==> src/rtl/mig_app_master.sv <==
// mig_app_master: one-at-a-time request/response port to DDR3 app interface,
// single 128-bit beat per transaction with read timeout and stray-data flag.
module mig_app_master #(
    parameter int ADDR_W      = 28,
    parameter int WORD_AW     = 25,
    parameter int TIMEOUT_CYC = 1023
) (
    input  logic                ui_clk,
    input  logic                ui_clk_sync_rst,
    input  logic                req_valid,
    output logic                req_ready,
    input  logic                req_we,
    input  logic [WORD_AW-1:0]  req_addr,
    input  logic [127:0]        req_wdata,
    input  logic [15:0]         req_be,
    output logic                rsp_valid,
    output logic [127:0]        rsp_rdata,
    output logic                rsp_err,
    output logic                busy,
    output logic                stray_err,
    input  logic                init_calib_complete,
    output logic [ADDR_W-1:0]   app_addr,
    output logic [2:0]          app_cmd,
    output logic                app_en,
    input  logic                app_rdy,
    output logic [127:0]        app_wdf_data,
    output logic                app_wdf_end,
    output logic [15:0]         app_wdf_mask,
    output logic                app_wdf_wren,
    input  logic                app_wdf_rdy,
    input  logic [127:0]        app_rd_data,
    input  logic                app_rd_data_valid,
    input  logic                app_rd_data_end,
    output logic                app_sr_req,
    output logic                app_ref_req,
    output logic                app_zq_req
);
    localparam int CW = $clog2(TIMEOUT_CYC + 1);

    typedef enum logic [1:0] {IDLE, WRITE, RD_CMD, RD_WAIT} state_t;

    state_t        state;
    logic          cmd_done;
    logic          data_done;
    logic [CW-1:0] cnt;
    logic [CW-1:0] cnt_inc;
    logic          unused_end;

    assign req_ready   = (state == IDLE) && init_calib_complete;
    assign busy        = state != IDLE;
    assign app_sr_req  = 1'b0;
    assign app_ref_req = 1'b0;
    assign app_zq_req  = 1'b0;
    assign unused_end  = app_rd_data_end;
    // saturating increment: the counter never wraps back to zero
    assign cnt_inc     = (cnt == {CW{1'b1}}) ? cnt : cnt + 1'b1;

    always_ff @(posedge ui_clk) begin
        if (ui_clk_sync_rst) begin
            state        <= IDLE;
            cmd_done     <= 1'b0;
            data_done    <= 1'b0;
            cnt          <= '0;
            rsp_valid    <= 1'b0;
            rsp_rdata    <= '0;
            rsp_err      <= 1'b0;
            stray_err    <= 1'b0;
            app_addr     <= '0;
            app_cmd      <= 3'b000;
            app_en       <= 1'b0;
            app_wdf_data <= '0;
            app_wdf_end  <= 1'b0;
            app_wdf_mask <= '0;
            app_wdf_wren <= 1'b0;
        end else begin
            rsp_valid <= 1'b0;
            rsp_err   <= 1'b0;
            if (app_rd_data_valid && state != RD_WAIT)
                stray_err <= 1'b1;
            case (state)
                IDLE: if (req_valid && req_ready) begin
                    app_addr  <= ADDR_W'({req_addr, 3'b000});
                    app_cmd   <= {2'b00, ~req_we};
                    app_en    <= 1'b1;
                    cmd_done  <= 1'b0;
                    data_done <= 1'b0;
                    if (req_we) begin
                        app_wdf_data <= req_wdata;
                        app_wdf_mask <= ~req_be;
                        app_wdf_wren <= 1'b1;
                        app_wdf_end  <= 1'b1;
                    end
                    state <= req_we ? WRITE : RD_CMD;
                end
                WRITE: begin
                    if (app_en && app_rdy) begin
                        app_en   <= 1'b0;
                        cmd_done <= 1'b1;
                    end
                    if (app_wdf_wren && app_wdf_rdy) begin
                        app_wdf_wren <= 1'b0;
                        app_wdf_end  <= 1'b0;
                        data_done    <= 1'b1;
                    end
                    if (cmd_done && data_done) begin
                        rsp_valid <= 1'b1;
                        state     <= IDLE;
                    end
                end
                RD_CMD: if (app_rdy) begin
                    app_en <= 1'b0;
                    cnt    <= '0;
                    state  <= RD_WAIT;
                end
                RD_WAIT: begin
                    cnt <= cnt_inc;
                    if (app_rd_data_valid) begin
                        rsp_rdata <= app_rd_data;
                        rsp_valid <= 1'b1;
                        state     <= IDLE;
                    end else if (cnt_inc == CW'(TIMEOUT_CYC - 1)) begin
                        rsp_valid <= 1'b1;
                        rsp_err   <= 1'b1;
                        state     <= IDLE;
                    end
                end
                default: state <= IDLE;
            endcase
        end
    end
endmodule

==> config.mk <==
export PLATFORM = asap7
export DESIGN_NAME = mig_app_master
export DESIGN_NICKNAME = d
export VERILOG_FILES = /design/src/rtl/mig_app_master.sv
export SDC_FILE = /design/constraint.sdc
export NUM_CORES = 1
export LEC_CHECK = 0
export BUFFER_PORTS_ARGS = -buffer_cell BUFx2_ASAP7_75t_R
export CORE_ASPECT_RATIO = 0.6
export CORE_MARGIN = 0.75
export CORE_UTILIZATION = 45
export CORNER = BC
export DETAILED_ROUTE_END_ITERATION = 10
export PLACE_DENSITY_LB_ADDON = 0.2
export SETUP_SLACK_MARGIN = 30.0
export SYNTH_ARGS = -nofsm -noshare
export SYNTH_HDL_FRONTEND = slang
export SYNTH_SLANG_ARGS = --single-unit
==> constraint.sdc <==
# times in ps, capacitances in fF
create_clock -name ui_clk -period 375 [get_ports ui_clk]
set_input_delay 18.75 -clock ui_clk [delete_from_list [all_inputs] [get_ports ui_clk]]
set_output_delay 18.75 -clock ui_clk [all_outputs]
set_load 1 [all_outputs]
==> impl_metrics.py, run 1 <==
metrics = {
    "yosys": {
        "synthCells": 1466,
        "synth_common_cells": "INVx1 (333), DFFHQNx1 (317), OA211x2 (300), AO21x1 (150), NAND2x1 (135)",
        "async_reset_ff_share_pct": 0,
        "synth.area.top_cells": "DFFHQNx1 (49%), OA211x2 (19%), INVx1 (7.8%), AO21x1 (7.0%), NAND2x1 (6.3%)",
        "synth_warnings": 1,
        "synth-seq-cells": 317,
        "synth_area_um2": 186.9,
        "synthFlopType": "DFFHQNx1",
        "synth_area_per_cell_um2": 0.1275,
        "yosysUniqueCellTypes": 29,
        "seq_area_frac_synth_pct": 49.45,
        "synth.most_common_cell": "INVx1",
        "yosysTopAreaCell": "DFFHQNx1",
        "synth_top_area_share_pct": 49.45,
    },
    "critical_path": {
        "reg2reg_from": "state[0]$_SDFFE_PP0P_",
        "cpPeakStageDelay_ps": 66,
        "worstPathCellList": "AND3x1 -> AND2x4 -> BUFx6f -> AO21x1 -> OA211x2 -> BUFx2",
        "crit_path_end_kind": "flip-flop",
        "rrSetupSlack_ps": 55,
        "crit_type": "reg -> reg",
        "worstPathMaxFanout": 79,
        "crit_required_ps": 436,
        "slowest_stage": "DFFHQNx1",
        "worstPathArrival_ps": 381,
        "r2r_cells": 6,
        "r2r-end": "app_wdf_data[40]$_SDFFE_PP0P_",
        "startpoint_type": "flip-flop",
    },
    "sta": {
        "hold_viol_final": 0,
        "slew-limit-headroom_pct": 13.49,
        "setup_tns_ps": 0,
        "timing.fmax_mhz": 3124,
        "hold_ws_ps": 1.393,
        "timing.final.crit_share_pct": 85.37,
        "skew_ps": 6.647,
        "setup_viol": 0,
        "period_needed_ps": 320.1,
        "rsz0062_at_grt": "no",
        "finalMaxSlewViolations": 0,
        "worst_slew_pin_slew_ps": 276.8,
        "fin_ws_ps": 54.85,
    },
    "final_layout": {
        "drive_gt1_share_pct": 65.53,
        "syn_to_final_growth_pct": 60.67,
        "nets": 3171,
        "antenna_cells": 0,
        "fillers": 1784,
        "final_util_pct": 72.93,
    },
    "routing": {
        "drtIter0Drc": 511,
        "drt-pass1-iter-count": 4,
        "wl_per_cell_um": 2.098,
        "via_per_inst": 6.524,
        "dr_total_vias": 19710,
        "ant_nets": 0,
        "wirelength_um": 6339,
        "drc_errors": 0,
    },
    "clocking": {
        "cts_sinks": 317,
        "postCtsSetupBuffers": 0,
        "cts_max_level": 1,
        "cts_buffers": 16,
        "cts_root_buf": "BUFx8",
        "cts_max_path_buffers": 3,
        "clkLatencyLatePin_ps": 67,
        "clk_pin_slew_ps": 16,
        "tritoncts": "built",
    },
    "place": {
        "place.port_buffers": 610,
        "gp_congestion": 0.5848,
        "dp_slack_ps": 93.93,
        "hpwlAfterDp_um": 3718,
    },
    "worst_hold_path": {
        "min_to": "app_addr[27]$_SDFFE_PP0P_",
        "hp-start": "req_addr[24]",
        "hp-class": "in -> reg",
        "whs_path_depth": 4,
    },
    "flow_run": {
        "max_cap_violations": 0,
    },
    "grt": {
        "grt_max_degree": 147,
        "grt.overflow.total": 0,
        "track_usage_pct": 13.30,
        "grt_pass1_wl_um": 8328,
        "grt_pass1_vias": 16500,
    },
    "die": {
        "die_w_um": 27.81,
        "initial_core_util_pct": 45.39,
        "core_area_um2": 411.8,
        "die-area_um2": 480.8,
        "placementRows": 58,
        "die_y_um": 17.29,
        "ios": 620,
    },
    "power": {
        "vdd_drop_max_uv": 8304,
        "total_power_w": 0.003500,
        "power_density_nw_per_um2": 11650,
        "power.leakage_nw": 197.9,
    },
    "run_status": {
        "outcome": "completed",
    },
}
## final cells by class
type                    count  area, um2  area share (%)
well taps                 146      4.257           1.417
repair buffers           1508      110.9           36.91
clock inverters             1    0.07290         0.02427
tie cells                   8     0.3499          0.1165
clock buffers              27      7.932           2.641
flip-flops and latches    317      92.44           30.78
multi-input cells         681      69.85           23.26
inverters                 333      14.59           4.859
## cells by family after synthesis
group                  count (synthesis)  synth area share (%)
AO/OA/AOI/OAI                        483                 27.85
XOR/XNOR                               1               0.08579
buffers and inverters                467                 13.27
other                                  1               0.02340
AND/OR/NAND/NOR                      197                 9.320
flip-flops                           317                 49.45
## worst max path at each step
stage	start	endpoint	depth (start not counted)
2_1_floorplan	cnt[2]$_SDFFE_PP0P_	cnt[0]$_SDFFE_PP0P_	6
3_3_place_gp	state[0]$_SDFFE_PP0P_	app_wdf_data[124]$_SDFFE_PP0P_	5
3_5_place_dp	state[0]$_SDFFE_PP0P_	app_wdf_data[41]$_SDFFE_PP0P_	5
4_1_cts	state[0]$_SDFFE_PP0P_	app_wdf_data[50]$_SDFFE_PP0P_	6
5_1_grt	state[0]$_SDFFE_PP0P_	app_wdf_data[121]$_SDFFE_PP0P_	6
6_report	state[0]$_SDFFE_PP0P_	app_wdf_data[40]$_SDFFE_PP0P_	6
## state kept, by name, summed over array words and instances (netlist names)
signal and cells:
app_addr 25, rsp_err 1, app_wdf_data 128, state 2
rsp_rdata 128, data_done 1, app_cmd 1, rsp_valid 1
cnt 10, stray_err 1, app_en 1, app_wdf_wren 1
cmd_done 1, app_wdf_mask 16
## layout by cell type, fill, tap and decap left out, drive strengths merged, types with 6 or more instances in the layout
cell	instances
DFFHQN	317
TIELO	8
OA211	300
OAI21	6
NOR2	8
AO21	151
OR2	30
OA21	9
INV	334
BUF	1535
OR3	6
OR4	7
NAND2	135
## per-stage QoR
step	instance area [um2]	cells
3_5_place_dp	228.4	2115
5_1_grt	300.4	3021
2_1_floorplan	187.3	1473
4_1_cts	267.6	2572
6_report	300.4	3021
3_3_place_gp	228.4	2115
## power by group
| part | total (W) | switching (W) | internal, W |
|---|---|---|---|
| combinational | 0.000930 | 0.000387 | 0.000543 |
| sequential | 0.00150 | 0.0000495 | 0.00145 |
| clock | 0.00107 | 0.000462 | 0.000605 |
## metal layers
metal | global-route usage (%) | routed length (um)
M2 | 26.43 | 1907
M3 | 26.62 | 3217
M4 | 5.701 | 750
M5 | 6.620 | 461
M6 | 0 | 2
M7 | 0 | 0
## timing repair
item	4_1_cts	5_1_grt
endpoints found under the hold margin	309	160
gates resized for setup	0	0
hold buffers	429	449
## critical path, delay by kind of cell (launching register included)
kind            cells  cell delay [ps]
buf+inv             2               49
compound gates      2               64
simple gates        2               60
flops               1               66
Power figures use the tool's default switching activity.
==> inputs of run 2 (changes only) <==
--- a/config.mk
+++ b/config.mk
@@ -5,6 +5,7 @@
 export SDC_FILE = /design/constraint.sdc
 export NUM_CORES = 1
 export LEC_CHECK = 0
+export ABC_AREA = 1
 export BUFFER_PORTS_ARGS = -buffer_cell BUFx2_ASAP7_75t_R
 export CORE_ASPECT_RATIO = 0.6
 export CORE_MARGIN = 0.75
==> run 2 against run 1 <==
Net effect:
- the run now ends with hold timing unresolved
- via count down 1.9%
- clock skew up 1.9 ps
- setup slack better by 17 ps
- combinational power up 24%
- utilization up 0.75 points
- cell count up 1.5%
- clock-buffer cell count down 3
- non-clock buffer count up 37
- sequential power up 7%
- critical endpoint is now app_wdf_data[60]$_SDFFE_PP0P_
==> impl_metrics.py, run 2 <==
metrics = {
    "yosys": {
        "synth.most_common_cell": "INVx1",
        "synthFlopType": "DFFHQNx1",
        "synth_area_um2": 186.0,
        "yosysTopAreaCell": "DFFHQNx1",
        "synthCells": 1448,
        "seq_area_frac_synth_pct": 49.71,
        "synth_common_cells": "INVx1 (333), DFFHQNx1 (317), OA21x2 (307), NAND2x1 (140), OA211x2 (133)",
        "synth_area_per_cell_um2": 0.1284,
        "synth-seq-cells": 317,
        "async_reset_ff_share_pct": 0,
        "synth_warnings": 1,
        "synth.area.top_cells": "DFFHQNx1 (50%), OA21x2 (17%), OA211x2 (8.3%), INVx1 (7.8%), NAND2x1 (6.6%)",
        "synth_top_area_share_pct": 49.71,
        "yosysUniqueCellTypes": 28,
    },
    "critical_path": {
        "startpoint_type": "flip-flop",
        "worstPathCellList": "AND3x4 -> NAND2x2 -> NOR2x2 -> BUFx6f -> OA21x2 -> OA21x2 -> BUFx2",
        "reg2reg_from": "state[1]$_SDFFE_PP0P_",
        "r2r-end": "app_wdf_data[60]$_SDFFE_PP0P_",
        "worstPathMaxFanout": 126,
        "crit_top_cell": "OA21x2",
        "crit_path_end_kind": "flip-flop",
        "cpPeakStageDelay_ps": 64,
        "crit_required_ps": 433,
        "r2r_cells": 7,
        "slowest_stage": "DFFHQNx1",
        "crit_type": "reg -> reg",
        "rrSetupSlack_ps": 72,
        "worstPathArrival_ps": 361,
    },
    "clocking": {
        "clk_pin_slew_ps": 22,
        "cts_max_level": 1,
        "clkLatencyLatePin_ps": 68,
        "cts_max_path_buffers": 3,
        "postCtsSetupBuffers": 0,
        "hold_buffers": 432,
        "cts_sinks": 317,
        "cts_buffers": 16,
        "cts-resized-gates": 0,
        "cts_root_buf": "BUFx8",
        "tritoncts": "built",
    },
    "sta": {
        "period_needed_ps": 303.4,
        "worst_slew_pin_slew_ps": 258.1,
        "finalMaxSlewViolations": 0,
        "hold_ws_ps": -0.4468,
        "setup_viol": 0,
        "timing.fmax_mhz": 3296,
        "timing.final.crit_share_pct": 80.91,
        "rsz0062_at_grt": "no",
        "setup_tns_ps": 0,
        "skew_ps": 8.539,
        "slew-limit-headroom_pct": 19.33,
        "hold_viol_final": 4,
        "fin_ws_ps": 71.57,
    },
    "die": {
        "core_area_um2": 410.1,
        "die_y_um": 17.25,
        "die_w_um": 27.74,
        "placementRows": 58,
        "die-area_um2": 478.5,
        "ios": 620,
        "initial_core_util_pct": 45.34,
    },
    "routing": {
        "drc_errors": 0,
        "dr_total_vias": 19330,
        "wirelength_um": 6218,
        "via_per_inst": 6.306,
        "drt-pass1-iter-count": 4,
        "wl_per_cell_um": 2.029,
        "ant_nets": 0,
        "drtIter0Drc": 386,
    },
    "worst_hold_path": {
        "whs_path_depth": 5,
        "hp-start": "req_addr[10]",
        "min_to": "app_addr[13]$_SDFFE_PP0P_",
        "hp-class": "in -> reg",
    },
    "final_layout": {
        "final_area_um2": 302.2,
        "fillers": 1664,
        "antenna_cells": 0,
        "largestRegisters": "app_wdf_data x128, rsp_rdata x128, app_addr x25",
        "syn_to_final_growth_pct": 62.49,
        "final_cell_mix": "BUFx2 (1522), INVx1 (332), DFFHQNx1 (317)",
        "drive_gt1_share_pct": 69.72,
        "nets": 3215,
        "layout_commonest_cell": "BUFx2",
        "regArea_um2": 92.44,
        "final_util_pct": 73.68,
        "multi_input_area_um2": 70.54,
    },
    "grt": {
        "grt.overflow.total": 0,
        "grt_max_degree": 127,
        "grt_pass1_vias": 16550,
        "track_usage_pct": 13.22,
        "grt_pass1_wl_um": 8253,
    },
    "place": {
        "hpwlAfterDp_um": 3673,
        "gp_congestion": 0.5937,
        "place.port_buffers": 610,
        "placed_cell_area_um2": 229.3,
        "dp_slack_ps": 128.0,
    },
    "power": {
        "switchingPower_w": 0.001018,
        "vdd_drop_max_uv": 5041,
        "pwr-share-clk_pct": 24.8,
        "seq_power_share_pct": 43.8,
        "switching_share_pct": 27.80,
        "share_comb_of_total_power_pct": 31.4,
        "power_density_nw_per_um2": 12110,
        "p_int_w": 0.002642,
        "power.leakage_nw": 199.7,
    },
    "flow_run": {
        "max_cap_violations": 0,
    },
    "run_status": {
        "outcome": "finished with violations",
        "violations": "hold timing",
    },
}
## run 2: area by class of cell
| cell class | count | share of cell area [%] |
|---|---|---|
| clock buffer | 24 | 2.007 |
| inverter | 335 | 4.873 |
| clock inverter | 4 | 0.1061 |
| tap | 146 | 1.409 |
| multi-input combinational | 686 | 23.34 |
| tie | 8 | 0.1158 |
| timing repair buffer | 1545 | 37.56 |
| sequential | 317 | 30.59 |
## run 2: how the worst max path moves through the flow
stage,from,to,cells after the start
floorplan,cnt[0]$_SDFFE_PP0P_,state[0]$_SDFFE_PP0P_,10
detailed placement,state[1]$_SDFFE_PP0P_,rsp_rdata[116]$_SDFFE_PP0P_,5
global placement,state[1]$_SDFFE_PP0P_,rsp_rdata[111]$_SDFFE_PP0P_,5
CTS,state[1]$_SDFFE_PP0P_,app_wdf_data[108]$_SDFFE_PP0P_,7
global route,state[1]$_SDFFE_PP0P_,app_wdf_data[31]$_SDFFE_PP0P_,7
finish,state[1]$_SDFFE_PP0P_,app_wdf_data[60]$_SDFFE_PP0P_,7
## run 2: cells by family after synthesis
kind of cell           count (synthesis)  synth area share, %
AO/OA/AOI/OAI                        507                28.98
XOR/XNOR                               4               0.3450
buffers and inverters                444                12.37
flip-flops                           317                49.71
other                                  1              0.02352
AND/OR/NAND/NOR                      175                8.577
## run 2: through the flow
step,power (W),instances,hold slack (ps)
after floorplan,0.002224,1455,24.32
after global placement,0.002485,2125,35.75
after detailed placement,0.002490,2125,35.85
after CTS,0.003489,2585,-31.17
after global routing,0.003741,3065,-1.634
final,0.003660,3065,-0.4468
## run 2: critical path, delay by kind of cell (launching register included)
kind            cells  cell delay (ps)
flops               1               64
simple gates        3               50
compound gates      2               58
buf+inv             2               40
## run 2: power groups by stage
stage	clock, W	combinational, W	sequential [W]
floorplan	0	0.000595	0.00163
global placement	0	0.000840	0.00165
detailed placement	0	0.000844	0.00165
CTS	0.000903	0.000983	0.00160
global route	0.000939	0.00119	0.00161
finish	0.000909	0.00115	0.00160
## run 2: routing by layer
metal,vias up,track usage (%),wire length [um]
M2,9781,26.44,1875
M3,1611,25.26,3047
M6,0,0,0
M4,444,7.520,897
M1,7493,-,-
M5,0,6.087,398
M7,-,0,0
==> inputs of run 3 (changes only) <==
--- a/config.mk
+++ b/config.mk
@@ -5,7 +5,7 @@
 export SDC_FILE = /design/constraint.sdc
 export NUM_CORES = 1
 export LEC_CHECK = 0
-export ABC_AREA = 1
+export ABC_AREA = 0
 export BUFFER_PORTS_ARGS = -buffer_cell BUFx2_ASAP7_75t_R
 export CORE_ASPECT_RATIO = 0.6
 export CORE_MARGIN = 0.75
==> constraint.sdc (replaced) <==
# times in ps, capacitances in fF
create_clock -name ui_clk -period 290 [get_ports ui_clk]
set_input_delay 14.5 -clock ui_clk [delete_from_list [all_inputs] [get_ports ui_clk]]
set_output_delay 14.5 -clock ui_clk [all_outputs]
set_load 1 [all_outputs]
==> run 3 against run 2 <==
Net effect:
- the flow now finishes without violations
- non-clock buffer count is 2 lower
- global-route usage rose by 0.16 points
- hold slack gained 1.8 ps
- die area grew 0.49%
- sequential power up 21%
- sequential share of layout area is essentially flat
- clock skew decreased by 1.9 ps
- total power increased by 21%
- critical path type unchanged
==> impl_metrics.py, run 3 (synthesis gave the netlist of run 1 again) <==
metrics = {
    "grt": {
        "grt_pass1_wl_um": 8390,
        "m4_usage_pct": 5.185,
        "grt.overflow.total": 0,
        "m2_usage_pct": 27.02,
        "busiest_layer": "M2",
        "use_m3_pct": 26.96,
        "grt_pass1_vias": 16770,
        "track_usage_pct": 13.38,
        "grt_max_degree": 84,
    },
    "sta": {
        "period_needed_ps": 267.1,
        "finalMaxSlewViolations": 0,
        "worst_slew_pin_slew_ps": 207.6,
        "slew-limit-headroom_pct": 35.12,
        "rsz0062_at_grt": "no",
        "timing.final.crit_share_pct": 92.11,
        "setup_viol": 0,
        "hold_viol_final": 0,
        "skew_ps": 6.684,
        "fin_ws_ps": 22.89,
        "setup_tns_ps": 0,
        "hold_ws_ps": 1.329,
        "timing.fmax_mhz": 3744,
    },
    "flow_run": {
        "max_cap_violations": 0,
    },
    "final_layout": {
        "antenna_cells": 0,
        "final_cell_mix": "BUFx2 (1518), INVx1 (332), DFFHQNx1 (317)",
        "layout_commonest_cell": "BUFx2",
        "largestRegisters": "app_wdf_data x128, rsp_rdata x128, app_addr x25",
        "final_cells": 3056,
        "drive_gt1_share_pct": 65.95,
        "nets": 3206,
        "final_util_pct": 73.45,
        "syn_to_final_growth_pct": 61.81,
    },
    "power": {
        "power_density_nw_per_um2": 14670,
        "seq_power_share_pct": 43.6,
        "p_int_w": 0.003282,
        "switching_share_pct": 26.06,
        "vdd_drop_max_uv": 12040,
        "switchingPower_w": 0.001157,
        "share_comb_of_total_power_pct": 27.7,
        "pwr-share-clk_pct": 28.7,
        "power.leakage_nw": 199.6,
    },
    "clocking": {
        "postCtsSetupBuffers": 0,
        "cts_max_level": 1,
        "cts_max_path_buffers": 3,
        "cts_root_buf": "BUFx8",
        "cts_buffers": 16,
        "clk_pin_slew_ps": 15,
        "clkLatencyLatePin_ps": 67,
        "tritoncts": "built",
        "cts_sinks": 317,
    },
    "die": {
        "die_w_um": 27.81,
        "core_area_um2": 411.8,
        "ios": 620,
        "initial_core_util_pct": 45.39,
        "die_y_um": 17.29,
        "placementRows": 58,
        "die-area_um2": 480.8,
    },
    "routing": {
        "drt-pass1-iter-count": 4,
        "drtIter0Drc": 549,
        "dr_total_vias": 20050,
        "ant_nets": 0,
        "wirelength_um": 6342,
        "wl_per_cell_um": 2.075,
        "drc_errors": 0,
        "dr_wl_m3_um": 3218,
        "via_per_inst": 6.561,
        "wl_m4_um": 745,
        "wl_m2_um": 1922,
    },
    "place": {
        "place.port_buffers": 610,
        "dp_slack_ps": 62.93,
        "hpwlAfterDp_um": 3775,
        "dp.cells": 2122,
        "gp_congestion": 0.5872,
    },
    "critical_path": {
        "reg2reg_from": "state[1]$_SDFFE_PP0P_",
        "crit_required_ps": 347,
        "rrSetupSlack_ps": 23,
        "worstPathArrival_ps": 324,
        "crit_type": "reg -> reg",
        "critPathLaunch": "state[1]$_SDFFE_PP0P_",
        "crit_path_end_kind": "flip-flop",
        "worstPathMaxFanout": 57,
        "startpoint_type": "flip-flop",
    },
    "run_status": {
        "outcome": "completed",
    },
    "worst_hold_path": {
        "hp-class": "in -> reg",
        "hp-start": "init_calib_complete",
    },
}
-- run 3: layout make-up --
type	instances	area [um2]
Fill cell	1701	109.3
Multi-Input combinational cell	681	69.85
Tap cell	146	4.257
Sequential cell	317	92.44
Inverter	333	14.59
Timing Repair Buffer	1543	113.8
Clock inverter	1	0.1021
Tie cell	8	0.3499
Clock buffer	27	7.086
-- run 3: final timing paths --
kind,endpoint,depth (start not counted)
setup reg to reg,rsp_rdata[119]$_SDFFE_PP0P_,7
hold / removal,state[0]$_SDFFE_PP0P_,4
hold reg to reg,cnt[6]$_SDFFE_PP0P_,1
setup / recovery,rsp_rdata[119]$_SDFFE_PP0P_,7
-- run 3: critical path: stages (launching register included) --
cell      delay [ps]
DFFHQNx1          39
BUFx3             25
OR2x2             24
OR2x6             30
BUFx12f           39
NAND2x1           14
OA211x2           21
BUFx2             13
-- run 3: routing by layer --
layer | share of wire [%] | vias up
M6 | 0.047 | 2
M1 | - | 7629
M5 | 7.1 | 6
M4 | 12 | 571
M7 | 0.016 | -
M3 | 51 | 1665
M2 | 30 | 10180
-- run 3: repair_timing --
action                                  in CTS  in global routing
hold endpoints to repair                   312                185
hold buffers                               431                475
resized for setup                            0                  2
endpoints found under the setup margin       0                  2
-- run 3: power by group through the flow --
stage	Sequential (W)	Clock, W	Combinational (W)
CTS	0.00194	0.00127	0.00104
detailed placement	0.00199	0	0.000897
finish	0.00194	0.00127	0.00123
global route	0.00194	0.00132	0.00127
global placement	0.00199	0	0.000891
floorplan	0.00199	0	0.000617
-- run 3: metrics by stage --
stage / cell area [um2] / total power [W]
floorplan: 187.3 / 0.002605
global placement: 229.1 / 0.002883
detailed placement: 229.1 / 0.002889
CTS: 267.7 / 0.004248
global route: 302.5 / 0.004527
finish: 302.5 / 0.004438
